$ cat config.mk
export PLATFORM = ihp-sg13g2
export DESIGN_NAME = cpu_writeback_arbiter
export DESIGN_NICKNAME = d
export VERILOG_FILES = /design/src/rtl/cpu_writeback_arbiter.sv
export SDC_FILE = /design/constraint.sdc
export NUM_CORES = 1
export LEC_CHECK = 0
export BUFFER_PORTS_ARGS = -buffer_cell sg13g2_buf_4
export CELL_PAD_IN_SITES_DETAIL_PLACEMENT = 1
export CELL_PAD_IN_SITES_GLOBAL_PLACEMENT = 2
export CORE_MARGIN = 22
export CORE_UTILIZATION = 34
export CTS_CLUSTER_SIZE = 5
export DETAILED_ROUTE_END_ITERATION = 7
export GPL_TIMING_DRIVEN = 0
export PLACE_DENSITY = 0.71
export SETUP_SLACK_MARGIN = 0.05
export SYNTH_ARGS = -nofsm -noshare
export SYNTH_HDL_FRONTEND = slang
export SYNTH_SLANG_ARGS = --single-unit
$ cat constraint.sdc
create_clock -name clk -period 2.7 [get_ports clk]
set_input_delay 0.135 -clock clk [delete_from_list [all_inputs] [get_ports clk]]
set_output_delay 0.135 -clock clk [all_outputs]
set_load 0.01 [all_outputs]
$ cat src/rtl/cpu_writeback_arbiter.sv
// Register-file write-port arbiter: the primary result always wins, and secondary results queue in a small FIFO.
// Define WB_SECONDARY_BYPASS_EN to let a secondary beat write in the same cycle when the FIFO is empty and the port is idle.
module cpu_writeback_arbiter #(
  parameter int DEPTH = 4,
  parameter int AW    = 2
) (
  input  logic          clk,
  input  logic          rst_n,
  input  logic          pri_valid,
  input  logic [4:0]    pri_rd,
  input  logic [31:0]   pri_data,
  input  logic          sec_valid,
  input  logic [4:0]    sec_rd,
  input  logic [31:0]   sec_data,
  output logic          sec_ready,
  output logic          wb_we,
  output logic [4:0]    wb_rd,
  output logic [31:0]   wb_data,
  input  logic [4:0]    q_rd,
  output logic          q_busy,
  output logic [AW:0]   sec_count
);

  localparam logic [AW:0] FULL_COUNT = (AW+1)'(DEPTH);

  logic [4:0]      rd_mem   [DEPTH];
  logic [31:0]     data_mem [DEPTH];
  logic [AW-1:0]   rd_ptr_reg, wr_ptr_reg;
  logic [AW:0]     count_reg, count_next;
  logic            fifo_empty, fifo_full;
  logic            bypass_hit, push, pop;
  logic [DEPTH-1:0] entry_hit;

  assign fifo_empty = (count_reg == '0);
  assign fifo_full  = (count_reg == FULL_COUNT);
  // No pass-through when full, even if the head retires this cycle.
  assign sec_ready  = rst_n && !fifo_full;

`ifdef WB_SECONDARY_BYPASS_EN
  assign bypass_hit = rst_n && fifo_empty && !pri_valid && sec_valid && (sec_rd != 5'd0);
`else
  assign bypass_hit = 1'b0;
`endif

  // Beats for x0 are accepted and discarded; bypassed beats never enter the FIFO.
  assign push = sec_valid && sec_ready && (sec_rd != 5'd0) && !bypass_hit;
  assign pop  = rst_n && !pri_valid && !fifo_empty;

  always_comb begin
    wb_we   = 1'b0;
    wb_rd   = 5'd0;
    wb_data = 32'd0;
    if (rst_n) begin
      if (pri_valid) begin
        wb_we   = (pri_rd != 5'd0);
        wb_rd   = pri_rd;
        wb_data = pri_data;
      end else if (!fifo_empty) begin
        wb_we   = 1'b1;
        wb_rd   = rd_mem[rd_ptr_reg];
        wb_data = data_mem[rd_ptr_reg];
      end
`ifdef WB_SECONDARY_BYPASS_EN
      else if (bypass_hit) begin
        wb_we   = 1'b1;
        wb_rd   = sec_rd;
        wb_data = sec_data;
      end
`endif
    end
  end

  always_comb begin
    count_next = count_reg;
    case ({push, pop})
      2'b10:   count_next = count_reg + (AW+1)'(1);
      2'b01:   count_next = count_reg - (AW+1)'(1);
      default: count_next = count_reg;
    endcase
  end

  always_ff @(posedge clk or negedge rst_n) begin
    if (!rst_n) begin
      rd_ptr_reg <= '0;
      wr_ptr_reg <= '0;
      count_reg  <= '0;
    end else begin
      if (push) wr_ptr_reg <= wr_ptr_reg + AW'(1);
      if (pop)  rd_ptr_reg <= rd_ptr_reg + AW'(1);
      count_reg <= count_next;
    end
  end

  // Payload storage needs no reset; occupancy is tracked by the pointers and count.
  always_ff @(posedge clk) begin
    if (push) begin
      rd_mem[wr_ptr_reg]   <= sec_rd;
      data_mem[wr_ptr_reg] <= sec_data;
    end
  end

  // An entry is live when its distance from the head is below the occupancy.
  genvar gi;
  generate
    for (gi = 0; gi < DEPTH; gi++) begin : g_entry
      logic [AW-1:0] offset;
      assign offset        = AW'(gi) - rd_ptr_reg;
      assign entry_hit[gi] = ({1'b0, offset} < count_reg) && (rd_mem[gi] == q_rd);
    end
  endgenerate

  assign q_busy    = rst_n && (q_rd != 5'd0) && (|entry_hit);
  assign sec_count = count_reg;

endmodule

# Yosys cells after proc, flatten, opt, wreduce, memory -nomap -nowiden

Memory sizes are Yosys's and may differ from the RTL's.
Cells that the tools add are included.

Bits in registers: 7
Bits in writable memories: 148
Bits of input ports: 83
Output and inout port bits: 43
Word-level logic and storage cells: 56
Memories: 2

Add/subtract/negate cells: 8
Magnitude comparators: 4
Equal/unequal tests: 7
Muxes and demuxes: 12
Reduce and logical (&&, ||, !) cells: 20

Memory list:

| name     | words | width | rd ports | clocked after Yosys merged registers in | write ports | RTL line | source |
|---|---|---|---|---|---|---|---|
| data_mem | 4     | 32    | 1        | 0                                       | 1           | 27       | `logic [31:0] data_mem [DEPTH];` |
| rd_mem   | 4     | 5     | 5        | 0                                       | 1           | 26       | `logic [4:0] rd_mem [DEPTH];` |

Operator list:

| operator                                          | count |
|---|---|
| two-way mux 32 bit                                | 3 |
| == test 5 bit                                     | 4 |
| two-way mux 5 bit                                 | 3 |
| nonzero test 5 bit                                | 3 |
| less-than comparator 2 x 3 -> 1 bit               | 4 |
| logical AND 1 bit                                 | 11 |
| case mux 3 bit (2 select lines)                   | 1 |
| two-way mux 1 bit                                 | 5 |
| adder 2 x 1 -> 2 bit (second input constant)      | 2 |
| OR reduction 4 bit                                | 1 |
| subtractor 1 x 2 -> 2 bit (first input constant)  | 2 |
| subtractor 2 bit (first input constant)           | 2 |
| adder 3 x 1 -> 3 bit (second input constant)      | 1 |
| == test 3 bit (second input constant)             | 1 |
| zero test 1 bit                                   | 3 |
| zero test 3 bit                                   | 1 |
| subtractor 3 x 1 -> 3 bit (second input constant) | 1 |
| == test 2 x 1 -> 1 bit (second input constant)    | 1 |
| == test 2 bit (second input constant)             | 1 |
| nonzero test 2 bit                                | 1 |

# Logic depth before layout (Yosys ltp)

Gate-level depths: netlist of run 1.

Depth in word-level cells: 7
Mapped depth: 9
Mapped depth without buffers: 6

# Worst setup path after synthesis of run 1

OpenSTA, ideal clock, no wires.

Path kind: reg-to-reg
From: reg count_reg[0], in the netlist sec_count[0]
To: mem rd_mem[1][2]
Setup time: 122 ps
Arrival time: 1137 ps
Required time: 2578 ps
Slack: 1441 ps
Stages on the path, launching flop included: 10
Buffers on the path: 3
Clock period less this slack: 1259 ps
Cells stage by stage: dfrbpq_1 > buf_16 > or2_1 > o21ai_1 > inv_2 > nand3_1 > nor2_2 > buf_8 > buf_16 > mux2_1

Longest elaborated chain between the ends: 7

Ends and longest elaborated chain:

| item                                    | RTL line | source |
|---|---|---|
| start: declaration                      | 29       | `logic [AW:0] count_reg, count_next;` |
| start signal: assignment                | 90       | `count_reg <= count_next;` |
| == test 3 bit                           | 35       | `assign fifo_full = (count_reg == FULL_COUNT);` |
| zero test 1 bit                         | 37       | `assign sec_ready = rst_n && !fifo_full;` |
| logical AND 1 bit                       | 37       |  |
| via sec_ready                           | 15       | `output logic sec_ready,` |
| logical AND 1 bit (2 in a row)          | 46       | `assign push = sec_valid && sec_ready && (sec_rd != 5'd0) && !bypass_hit;` |
| two-way mux 1 bit                       | 96       | `if (push) begin` |
| two-way mux 1 bit (not written as such) | 97       | `rd_mem[wr_ptr_reg] <= sec_rd;` |
| end: declaration                        | 26       |  |

The timed path passes the listed nets, and every way through them passes these cells.

# Final worst setup path of run 1

From: reg rd_ptr_reg[0]
To: out wb_data[19]

Longest elaborated chain between the ends: 4

Ends and longest elaborated chain:

| item                     | RTL line | source |
|---|---|---|
| start: declaration       | 28       | `logic [AW-1:0] rd_ptr_reg, wr_ptr_reg;` |
| start signal: assignment | 89       | `if (pop) rd_ptr_reg <= rd_ptr_reg + AW'(1);` |
| memory read (4 x 32 bit) | --       |  |
| two-way mux 32 bit       | 58       | `end else if (!fifo_empty) begin` |
| two-way mux 32 bit       | 54       | `if (pri_valid) begin` |
| two-way mux 32 bit       | 53       | `if (rst_n) begin` |
| end: declaration         | 18       | `output logic [31:0] wb_data,` |

No other way between the ends.

==> results of run 1 <==
==> cells in the mapped netlist, types with 2 or more instances <==
cell type	n
sg13g2_dfrbpq_1	155
sg13g2_mux2_1	148
sg13g2_inv_1	44
sg13g2_a22oi_1	43
sg13g2_mux4_1	37
sg13g2_buf_1	17
sg13g2_xnor2_1	14
sg13g2_buf_16	11
sg13g2_nand3_1	11
sg13g2_o21ai_1	10
sg13g2_xor2_1	10
sg13g2_buf_8	8
sg13g2_buf_2	6
sg13g2_nor2_1	6
sg13g2_nor3_1	5
sg13g2_a21oi_1	4
sg13g2_nand2b_1	3
sg13g2_a21o_1	2
sg13g2_a221oi_1	2
sg13g2_and2_1	2
sg13g2_nand2_1	2
sg13g2_nor2_2	2
sg13g2_nor2b_1	2
sg13g2_nor4_1	2
sg13g2_or2_1	2
==> area by class of cell <==
type                            count  area share (%)
Buffer                             43           4.514
Clock buffer                       49           7.715
Clock inverter                      5          0.1396
Inverter                           46           1.443
Multi-Input combinational cell    312           28.17
Sequential cell                   155           38.95
Tie cell                          148           5.510
Timing Repair Buffer              195           13.56
==> kinds of logic (layout without fill, tap and decap cells) <==
family	count (synthesis)	count (layout)	share of synthesized area, %
AND/OR/NAND/NOR	40	40	2.597
buffers and inverters	89	338	8.148
AO/OA/AOI/OAI	63	63	4.750
XOR/XNOR	24	24	2.444
flip-flops	155	155	53.28
other	1	148	0.05092
multiplexers	185	185	28.73
==> metrics by stage <==
stage          setup WS, ns  std cells  area [um2]  utilization [%]
2_1_floorplan         1.441        704       15320                -
3_3_place_gp          1.119        824       17060            41.65
3_5_place_dp         0.3133        860       17320            42.29
4_1_cts              0.1218        953       19490            47.59
5_1_grt              0.1309        953       19500            47.59
6_report             0.2983        953       19500            47.59
==> critical path, cell delays in order (launching register included) <==
cell,delay [ns]
sg13g2_dfrbpq_1,0.17
sg13g2_buf_2,0.07
sg13g2_buf_1,0.15
sg13g2_buf_2,0.16
sg13g2_buf_1,0.32
sg13g2_buf_1,0.25
sg13g2_buf_1,0.32
sg13g2_mux4_1,0.22
sg13g2_a22oi_1,0.10
sg13g2_inv_1,0.06
sg13g2_buf_4,0.08
==> final timing paths <==
path	end	depth (start not counted)
worst max-delay path	wb_data[19]	10
worst min-delay path	wr_ptr_reg[0]	5
worst max register to register	data_mem[1][23]	12
worst min register to register	data_mem[1][24]	1
max in group asynchronous	sec_count[0]	2
min in group asynchronous	sec_count[2]	2
==> layer usage <==
metal	routed length [um]	track usage, %	vias to the layer above
Metal5	0	0	-
Metal4	695	0.2760	0
Metal3	14820	11.77	61
Metal2	19690	19.31	2501
Metal1	-	-	2849
==> layout by cell type (no fill, tap or decap), types with 3 or more instances in the layout <==
cell	instances
sg13g2_a21oi_1	4
sg13g2_a22oi_1	43
sg13g2_buf_1	51
sg13g2_buf_16	27
sg13g2_buf_2	8
sg13g2_buf_4	121
sg13g2_buf_8	41
sg13g2_dfrbpq_1	155
sg13g2_dlygate4sd3_1	39
sg13g2_inv_1	49
sg13g2_mux2_1	148
sg13g2_mux4_1	37
sg13g2_nand2b_1	3
sg13g2_nand3_1	11
sg13g2_nor2_1	6
sg13g2_nor3_1	5
sg13g2_o21ai_1	10
sg13g2_tiehi	148
sg13g2_xnor2_1	14
sg13g2_xor2_1	10
==> timing repair <==
action,in CTS,in global routing
endpoints found under the setup margin,7,7
endpoints found under the hold margin,156,0
hold buffers,39,0
pin swaps,0,0
resized for setup,1,1
==> power by group <==
group          switching [mW]  internal [mW]  total, mW
Clock                   0.782           1.76       2.54
Sequential              0.462           4.67       5.13
Combinational            1.13           1.87       3.01
==> results by stage, run 1 <==
Status:
- The flow ran to the end, but the final reports show violations.
- The checks that failed: max-fanout violations.

Detailed routing:
- The number of vias per cell is 5.678.
- In the routed design, unresolved DRC markers number 0.
- The average wire per cell in the routed design is 36.95 um.
- The residual antenna-violating net count after detailed routing is 0.
- The detailed router placed 5411 vias in this run.
- The total wirelength of the detailed-routed design is 35210 um.
- The first TritonRoute pass finished after 4 iterations.
- The first routing iteration left 175 violations.

Critical path:
- By startpoint and endpoint, the worst setup path is classified as flip-flop to output port.
- The startpoint of the most critical register-to-register path is sec_count[0].
- STA puts the critical path data arrival time at 2.27 ns.
- The critical path data required time is 2.57 ns.
- The setup check on the worst reg-to-reg path leaves a slack of 0.36 ns.
- STA classifies the critical path startpoint as a flip-flop.
- The kind of capture point of the worst setup path is an output port.
- The most critical setup path has its startpoint at rd_ptr_reg[0].
- Of all nets on the critical path, the largest fanout is 8.

Place:
- The weighted congestion at the end of routability-driven global placement is 0.5082.
- The total of buffers placed on input and output ports is 120.
- Detailed placement ended at an HPWL of 27770 um.

Die:
- Measured along the x axis, the die boundary spans 248.8 um.
- The floorplan die height is 248.8 um.
- The number of tap cells added at floorplan is 0.
- The overall die area is 0.06188 mm2.
- In this run the count of I/O pins placed on the die edge is 126.
- Once the floorplan was initialized, standard cells occupied 34.79% of the core.
- The area of the placeable core is 0.04097 mm2.
- The site row count is 53.

Power and ir drop:
- For this design the ratio of total power to cell area is 547.9 mW/mm2.
- The maximum ir drop on the vdd rail is 5.384 mV.
- Summed over all cells, the static leakage comes to 1445 nW.
- Summing internal, switching and leakage power gives 10.68 mW.

Synth:
- The count of synthesis-stage warnings from yosys is 1.
- The cell type with the highest aggregate area in the netlist is sg13g2_dfrbpq_1.
- Counting flops and latches in the post-synthesis netlist gives 155.
- The register area share after synthesis is 53.28%.
- The netlist uses 34 different library cells.
- Averaged over all synthesized cells, the footprint is 25.59 um2.
- The main flop type after synthesis is sg13g2_dfrbpq_1.
- The synthesized instance count is 557.
- The summed instance area of the synthesized netlist is 0.01425 mm2.
- Yosys attributes the largest share of cell area to sg13g2_dfrbpq_1 (53%), sg13g2_mux2_1 (19%), sg13g2_mux4_1 (9.9%), sg13g2_buf_16 (3.5%), sg13g2_a22oi_1 (3.3%).
- In this run the biggest area consumer among cell types represents 53.28% of the synthesized area.

Clock network:
- The sink count of the clock tree is 155.
- TritonCTS built the clock tree.
- The H-tree was split into 5 levels.
- In this run the post-CTS setup repair buffer count came out at 0.
- The clock latency on the worst-skew pair is 0.37 ns.
- The root cell of the clock tree is sg13g2_buf_8.
- The number of clock buffers added by TritonCTS is 49.
- The worst-case clock buffer depth is 3.
- Clock-pin slew was measured on the worst setup and hold paths at 0.03 ns.

Global route:
- The number of global-route vias before repair is 6222.
- The largest net degree at the start of global routing is 17.
- The total overflow reported by the global router is 0.
- The global-route wire length before repair is 51470 um.
- The total routing usage reported by global routing is 7.626%.
- The number of antenna violations at the first check in global routing is 0.

Timing:
- The summed negative setup slack over all endpoints is 0 ns.
- The final cycle utilization of the critical path is 88.95%.
- The hold violation count in the final report is 0.
- The highest achievable clock rate is 416.4 MHz.
- The actual transition at the worst max-transition pin is 0.5207 ns.
- The number of endpoints failing setup at the final stage is 0.
- The total count of max-transition violations in the final report is 0.
- For the finished layout, the period the worst path requires is 2.402 ns.
- The worst-case hold slack is 0.1123 ns.
- The number of max-fanout violations in the final report is 1.
- The clock arrives with 0.005452 ns of skew.
- Setup repair after global routing left no endpoint under its margin.
- The remaining max-slew budget at the tightest pin is 79.23%.

Final layout:
- The final layout contains 1033 nets.
- The total area of multi-input combinational cells is 0.005492 mm2.
- The number of antenna diodes in the final layout is 0.
- data_mem holds more flip-flops than any other register.
- The flip-flop count of the largest register after layout is 128.
- Across the whole layout, storage elements account for 0.007593 mm2.
- Fill cells in the final layout number 2519.
- Compared with the post-synthesis result, the final layout area differs by 36.77%.
- The fraction of layout cells with a size suffix above 1 is 21.41%.

Hold path:
- The startpoint identified for the worst hold timing path is sec_valid.
- The class of the worst hold path is input pin to flip-flop.

Run:
- The tool flagged a number of max-cap violations equal to 0.
(Power assumes the default switching activity.)
==> run 2, diff against run 1 <==
--- a/config.mk
+++ b/config.mk
@@ -14,6 +14,7 @@
 export DETAILED_ROUTE_END_ITERATION = 7
 export GPL_TIMING_DRIVEN = 0
 export PLACE_DENSITY = 0.71
+export REMOVE_ABC_BUFFERS = 1
 export SETUP_SLACK_MARGIN = 0.05
 export SYNTH_ARGS = -nofsm -noshare
 export SYNTH_HDL_FRONTEND = slang
==> constraint.sdc (replaced) <==
create_clock -name clk -period 2.6 [get_ports clk]
set_input_delay 0.13 -clock clk [delete_from_list [all_inputs] [get_ports clk]]
set_output_delay 0.13 -clock clk [all_outputs]
set_load 0.01 [all_outputs]
==> run 2 against run 1 <==
The flow still finishes with violations (max-fanout violations). Non-clock buffer count down 17. Via count shrank 2.1%. Sequential power up 4%. Setup slack worse by 0.023 ns. Cell area decreased by 3.4%. Power increased by 1.5%. Register-to-register slack lost 0.08 ns. Worst hold slack gained 0.0084 ns. Global-route usage down 0.61 points. Utilization shrank 1.6 points. Largest power group unchanged. Highest routed layer unchanged.
==> results by stage, run 2 (synthesized netlist as in run 1, its figures left out) <==
Final layout:
- Ranked by flip-flop count, first place goes to data_mem.
- The final layout net count came to 1016 (-1.6%).
- The register cell area after layout is 0.007593 mm2 (unchanged).
- The most common cell after layout, fill and taps aside is sg13g2_dfrbpq_1.
- The number of diodes added for antenna fixing is 0 (unchanged).
- The fraction of layout cells with a size suffix above 1 is 19.44% (-2.0 points).
- The total area of multi-input combinational cells is 0.005492 mm2 (unchanged).
- The final design instance area without fill came to 0.01883 mm2 (-3.4%).
- The fill cell instance count of the final layout came to 2573 (+2.1%).
- The final standard cell utilization of the core is 45.97% (-1.6 points).
- The top cell types in the final layout, fill and taps aside, are sg13g2_dfrbpq_1 (155), sg13g2_mux2_1 (148), sg13g2_tiehi (148), sg13g2_buf_4 (125), sg13g2_buf_1 (57).
- From synthesis to final layout, the design area changed by 32.10%.
- The flip-flop count of the largest register after layout is 128 (unchanged).

Die:
- The overall die area is 0.06188 mm2 (unchanged).
- The area of the placeable core came to 0.04097 mm2 (unchanged).
- The number of top-level pins came to 126 (unchanged).
- The number of tap cells added at floorplan is 0 (unchanged).
- The die outline width is 248.8 um (unchanged).
- The initial standard-cell utilization of the core is 34.79% (unchanged).
- The floorplan die height is 248.8 um (unchanged).
- The site row count was 53 (unchanged).

Status:
- The run finished, with violations left.
- The final reports fail on max-fanout violations.

Clock network:
- TritonCTS built the clock tree.
- The clock latency on the worst-skew pair is 0.37 ns (about the same).
- The H-tree level count is 5 (unchanged).
- The total CTS buffers is 49 (unchanged).
- The root cell of the clock tree is sg13g2_buf_8.
- The post-CTS clock slew at the launch and capture registers of the worst setup and hold paths is 0.03 ns (about the same).
- The sink count of the clock tree is 155 (unchanged).
- The worst-case clock buffer depth is 3 (unchanged).

Critical path:
- The cell type of the slowest stage on the worst timing path is sg13g2_buf_1.
- STA classifies the critical path startpoint as a flip-flop.
- The kind of capture point of the worst setup path is a flip-flop.
- The largest driver fanout on the critical path is 8 (unchanged).
- The startpoint of the most critical register-to-register path is sec_count[1].
- The cell class contributing the biggest share of worst-path delay is buffers and inverters.
- The signal on the critical path passes through buf_1, buf_1, or2_1, o21ai_1, nor3_2, nor2b_1, buf_1, buf_1, buf_1, mux2_1.
- The data arrival time of the critical path was 2.57 ns (+0.30 ns).
- The critical path data required time is 2.85 ns (+0.28 ns).
- The critical path's most frequent cell is sg13g2_buf_1.
- The type of the worst setup path is flip-flop to flip-flop.
- The delay of the slowest cell on the worst path is 0.36 ns (+0.04 ns).
- The total buffers and inverters traversed by the critical path came to 5 (-3).
- The worst setup path startpoint is sec_count[1].

Global route:
- The largest net degree at the start of global routing is 17 (unchanged).
- The global-route wire length before repair is 48330 um (-6.1%).
- The number of global-route vias before repair is 6178 (-0.71%).
- The number of antenna violations at the first check in global routing came to 0 (unchanged).
- The total routing usage reported by global routing is 7.019% (-0.61 points).
- The total overflow reported by the global router was 0 (unchanged).

Place:
- The weighted congestion at the end of routability-driven global placement is 0.5321 (+4.7%).
- The post-placement setup slack is 0.2312 ns (-0.08204 ns).
- The total of buffers placed on input and output ports is 125 (+4.2%).
- The placed standard-cell area is 0.01668 mm2 (-3.7%).
- The detailed placement HPWL is 25100 um (-9.6%).

Timing:
- The worst-case hold slack is 0.1207 ns (+0.008420 ns).
- The number of endpoints failing setup at the final stage is 0 (unchanged).
- The highest achievable clock rate is 430.2 MHz.
- The number of max-fanout violations in the final report is 1 (unchanged).
- The worst setup margin came to 0.2757 ns (-0.02263 ns).
- The total count of max-transition violations in the final report is 0 (unchanged).
- After layout, the minimum clock period comes to 2.324 ns.
- The worst path uses 89.40% of the clock period.
- The remaining max-slew budget at the tightest pin was 81.55% (+2.3 points).
- The clock skew after layout is 0.004333 ns (-0.001119 ns).
- Setup repair after global routing left no endpoint under its margin.
- The actual transition at the worst max-transition pin is 0.4627 ns (-0.05803 ns).
- The hold violation count in the final report is 0 (unchanged).

Detailed routing:
- The average wire per cell in the routed design came to 34.23 um (-7.3%).
- The iteration count of the initial detailed-routing pass came to 4 (unchanged).
- The total wirelength of the detailed-routed design is 32040 um (-9.0%).
- The number of vias per cell is 5.661 (-0.29%).
- The total number of vias is 5299 (-2.1%).
- The starting DRC count in detailed routing is 164 (-6.3%).
- The post-route DRC violation count came to 0 (unchanged).
- The residual antenna-violating net count after detailed routing was 0 (unchanged).

Power and ir drop:
- The overall power is 10.85 mW (+1.5%).
- The cell leakage power was 1463 nW (+1.3%).
- The maximum ir drop on the vdd rail is 12.72 mV (+140%).
- The total power per unit cell area is 576.0 mW/mm2 (+5.1%).

Run:
- The max-capacitance violation count came to 0 (unchanged).

Hold path:
- The class of the worst hold path is input pin to flip-flop.
- The worst min-delay path startpoint is sec_valid.
## run 2: path summary, 6_finish.rpt
path	end	slack, ns	cells past startpoint
setup / recovery	data_mem[0][1]	0.28	10
hold / removal	wr_ptr_reg[0]	0.12	5
setup reg to reg	data_mem[0][1]	0.28	10
hold reg to reg	wr_ptr_reg[0]	0.32	1
max in group asynchronous	sec_count[2]	2.19	3
min in group asynchronous	sec_count[1]	0.17	2
## run 2: metal layers
layer	GRT usage (%)	wire (um)	vias to the layer above
Metal1	-	-	2804
Metal2	16.76	16940	2453
Metal3	11.78	14940	42
Metal4	0.05662	156	0
Metal5	0	0	-
## run 2: layout make-up
class,count,share of cell area (%)
Inverter,46,1.494
Clock buffer,49,7.988
Tie cell,148,5.704
Multi-Input combinational cell,312,29.17
Clock inverter,5,0.1445
Sequential cell,155,40.33
Timing Repair Buffer,221,15.18
## run 2: what timing repair did
action,CTS,global route
hold buffers,38,0
setup endpoints to repair,0,8
resized for setup,0,1
hold endpoints to repair,149,0
setup buffers,0,0
## run 2: through the flow
stage                     setup TNS, ns  std cells
after floorplan                       0        661
after global placement           -74.23        786
after detailed placement              0        844
after CTS                             0        936
after global routing                  0        936
final                                 0        936
## run 2: tightest hold or removal path: cells and delay by family
kind | cells | cell delay, ns
buffers and inverters | 2 | 0.11
AO/OA/AOI/OAI | 1 | 0.11
AND/OR/NAND/NOR | 1 | 0.05
XOR/XNOR | 1 | 0.05
## run 2: power by group
group / switching [mW] / internal, mW
clock: 0.815 / 1.83
sequential: 0.482 / 4.85
combinational: 1.09 / 1.77
total: 2.39 / 8.45
==> run 3, diff against run 2 <==
==> constraint.sdc (replaced) <==
create_clock -name clk -period 2.6 [get_ports clk]
set_input_delay 0.26 -clock clk [delete_from_list [all_inputs] [get_ports clk]]
set_output_delay 0.26 -clock clk [all_outputs]
set_load 0.01 [all_outputs]
==> run 3 against run 2 <==
The run still ends with max-fanout violations unresolved. Cell count shrank 4.1%. Fmax increased by 0.54%. First-iteration DRC count grew 2.4%. Cell area fell by 3.2%. Global-route usage down 0.078 points. Highest routed layer unchanged. Combinational power decreased by 1%.
==> results by stage, run 3 (synthesized netlist as in run 1, its figures left out) <==
Detailed routing:
- The post-route DRC violation count came to 0 (unchanged).
- The iteration count of the initial detailed-routing pass came to 4 (unchanged).
- The total wirelength of the detailed-routed design is 31820 um (-0.71%).
- The number of vias per cell is 5.728 (+1.2%).
- The average wire per cell in the routed design is 35.43 um (+3.5%).
- The total number of vias came to 5144 (-2.9%).
- The residual antenna-violating net count after detailed routing is 0 (unchanged).
- The starting DRC count in detailed routing is 168 (+2.4%).

Final layout:
- The register cell area after layout is 0.007593 mm2 (unchanged).
- The post-synthesis to final-layout area growth is 27.81%.
- The final design instance area without fill was 0.01822 mm2 (-3.2%).
- The number of diodes added for antenna fixing is 0 (unchanged).
- The total area of multi-input combinational cells is 0.005498 mm2 (about the same).
- The flip-flop count of the largest register after layout was 128 (unchanged).
- The fill cell instance count of the final layout is 2604 (+1.2%).
- The fraction of layout cells with a size suffix above 1 is 20.60% (+1.2 points).
- Leaving out fill and tap cells, the most frequent cell in the layout is sg13g2_dfrbpq_1.
- In the layout the commonest cells are sg13g2_dfrbpq_1 (155), sg13g2_mux2_1 (148), sg13g2_tiehi (148), sg13g2_buf_4 (125), sg13g2_buf_1 (55).
- The non-filler instance count after layout is 898 (-4.1%).
- The final standard cell utilization of the core is 44.47% (-1.5 points).
- The final layout net count came to 978 (-3.7%).
- The register name with the most flops is data_mem.

Critical path:
- The type of the worst setup path is flip-flop to flip-flop.
- The launching element type of the critical path is a flip-flop.
- The worst reg-to-reg setup slack is 0.29 ns (about the same).
- The cell class contributing the biggest share of worst-path delay is buffers and inverters.
- The signal on the critical path passes through buf_1, buf_1, or2_1, o21ai_1, nor3_2, nor2b_1, buf_1, buf_1, buf_1, mux2_1.
- The delay of the slowest cell on the worst path is 0.36 ns (about the same).
- The endpoint of the worst-slack reg-to-reg timing path is data_mem[0][1].
- The path depth of the worst reg2reg path was 10 (unchanged).
- The startpoint identified for the worst register-to-register timing path is sec_count[1].
- The critical path data required time was 2.85 ns (about the same).
- The largest driver fanout on the critical path came to 8 (unchanged).
- The data arrival time of the critical path came to 2.56 ns (about the same).
- The worst setup path is captured at a flip-flop.
- The critical path's most frequent cell is sg13g2_buf_1.
- On the critical path, the stage with the largest delay is an instance of sg13g2_buf_1.
- The total buffers and inverters traversed by the critical path is 5 (unchanged).

Timing:
- The highest achievable clock rate came to 432.5 MHz (+0.54%).
- Setup repair after global routing left no endpoint under its margin.
- The final cycle utilization of the critical path is 88.92% (-0.48 points).
- The worst-case hold slack is 0.09456 ns (-0.02618 ns).
- The total count of max-transition violations in the final report is 0 (unchanged).
- The remaining max-slew budget at the tightest pin is 81.79% (+0.24 points).
- The clock skew after layout came to 0.003481 ns (-0.0008519 ns).
- The worst setup margin is 0.2881 ns (+0.01241 ns).
- The post-route minimum period came to 2.312 ns (-0.01241 ns).
- The hold violation count in the final report is 0 (unchanged).
- The summed negative setup slack over all endpoints is 0 ns (unchanged).
- The number of endpoints failing setup at the final stage came to 0 (unchanged).
- The actual transition at the worst max-transition pin is 0.4566 ns (-0.006086 ns).
- The number of max-fanout violations in the final report came to 1 (unchanged).

Global route:
- The total routing usage reported by global routing is 6.942% (-0.078 points).
- The number of antenna violations at the first check in global routing is 0 (unchanged).
- The total overflow reported by the global router was 0 (unchanged).
- The global-route wire length before repair is 47540 um (-1.6%).
- The largest net degree at the start of global routing is 17 (unchanged).
- The number of global-route vias before repair was 5982 (-3.2%).

Clock network:
- The sink count of the clock tree came to 155 (unchanged).
- The number of hold buffers added after cts is 0 (-100%).
- The post-CTS clock slew at the launch and capture registers of the worst setup and hold paths was 0.03 ns (about the same).
- The H-tree level count is 5 (unchanged).
- The clock latency on the worst-skew pair is 0.37 ns (about the same).
- The root cell of the clock tree is sg13g2_buf_8.
- The worst-case clock buffer depth was 3 (unchanged).
- The CTS tree is built.
- The total CTS buffers was 49 (unchanged).

Die:
- The number of top-level pins is 126 (unchanged).
- The die outline width is 248.8 um (unchanged).
- The floorplan die height is 248.8 um (unchanged).
- The number of tap cells added at floorplan is 0 (unchanged).
- The site row count is 53 (unchanged).
- The initial standard-cell utilization of the core is 34.79% (unchanged).
- The overall die area is 0.06188 mm2 (unchanged).
- The area of the placeable core is 0.04097 mm2 (unchanged).

Place:
- The instance count after placement with tap cells included is 844 (unchanged).
- The detailed placement HPWL is 25100 um (unchanged).
- The weighted congestion at the end of routability-driven global placement is 0.5321 (unchanged).
- The placed standard-cell area is 0.01668 mm2 (unchanged).
- The total of buffers placed on input and output ports is 125 (unchanged).
- The post-placement setup slack was 0.1098 ns (-0.1214 ns).

Hold path:
- The worst hold path begins at sec_data[12].
- In this run the worst hold path is classified as input pin to flip-flop.
- The number of cells traversed by the worst hold path is 2 (-3).
- The path with the worst hold slack has its endpoint at data_mem[3][12].

Status:
- The final reports fail on max-fanout violations.
- The run finished, with violations left.

Power and ir drop:
- The total power per unit cell area is 593.5 mW/mm2 (+3.0%).
- The maximum ir drop on the vdd rail is 12.72 mV (about the same).
- The overall power came to 10.81 mW (-0.31%).
- The cell leakage power was 1491 nW (+1.9%).

Run:
- The max-capacitance violation count is 0 (unchanged).
run 3: cell types whose count changed in the layout (fill, tap and decap cells not counted), sizes merged:
cell	change
dlygate4sd3	-38
run 3: worst max-delay path by stage:
stage	from	endpoint	slack (ns)	depth (start not counted)
2_1_floorplan	sec_count[1]	data_mem[0][0]	0.28	5
3_3_place_gp	sec_count[1]	data_mem[3][18]	-0.98	5
3_5_place_dp	rst_n	data_mem[1][13]	0.11	11
4_1_cts	rd_ptr_reg[1]	q_busy	0.12	9
5_1_grt	sec_count[1]	data_mem[0][3]	0.08	10
6_report	sec_count[1]	data_mem[0][1]	0.29	10
run 3: layout make-up:
| class | count | share of cell area [%] |
|---|---|---|
| flip-flops and latches | 155 | 41.68 |
| multi-input cells | 312 | 30.18 |
| repair buffers | 183 | 12.30 |
| clock buffers | 49 | 8.256 |
| tie cells | 148 | 5.896 |
| inverters | 46 | 1.544 |
| clock inverters | 5 | 0.1494 |
run 3: power by group:
group | switching (mW) | internal [mW]
clock network | 0.818 | 1.83
logic | 1.09 | 1.75
registers | 0.482 | 4.85
run 3: metal layers:
layer   global-route usage [%]  wire length [um]
Metal2                   16.62             16880
Metal3                   11.61             14750
Metal4                 0.05662               190
Metal5                       0                 0
run 3: timing repair:
| item | 4_1_cts | 5_1_grt |
|---|---|---|
| gates resized for setup | 0 | 4 |
| setup buffers | 0 | 0 |
| setup endpoints to repair | 0 | 23 |
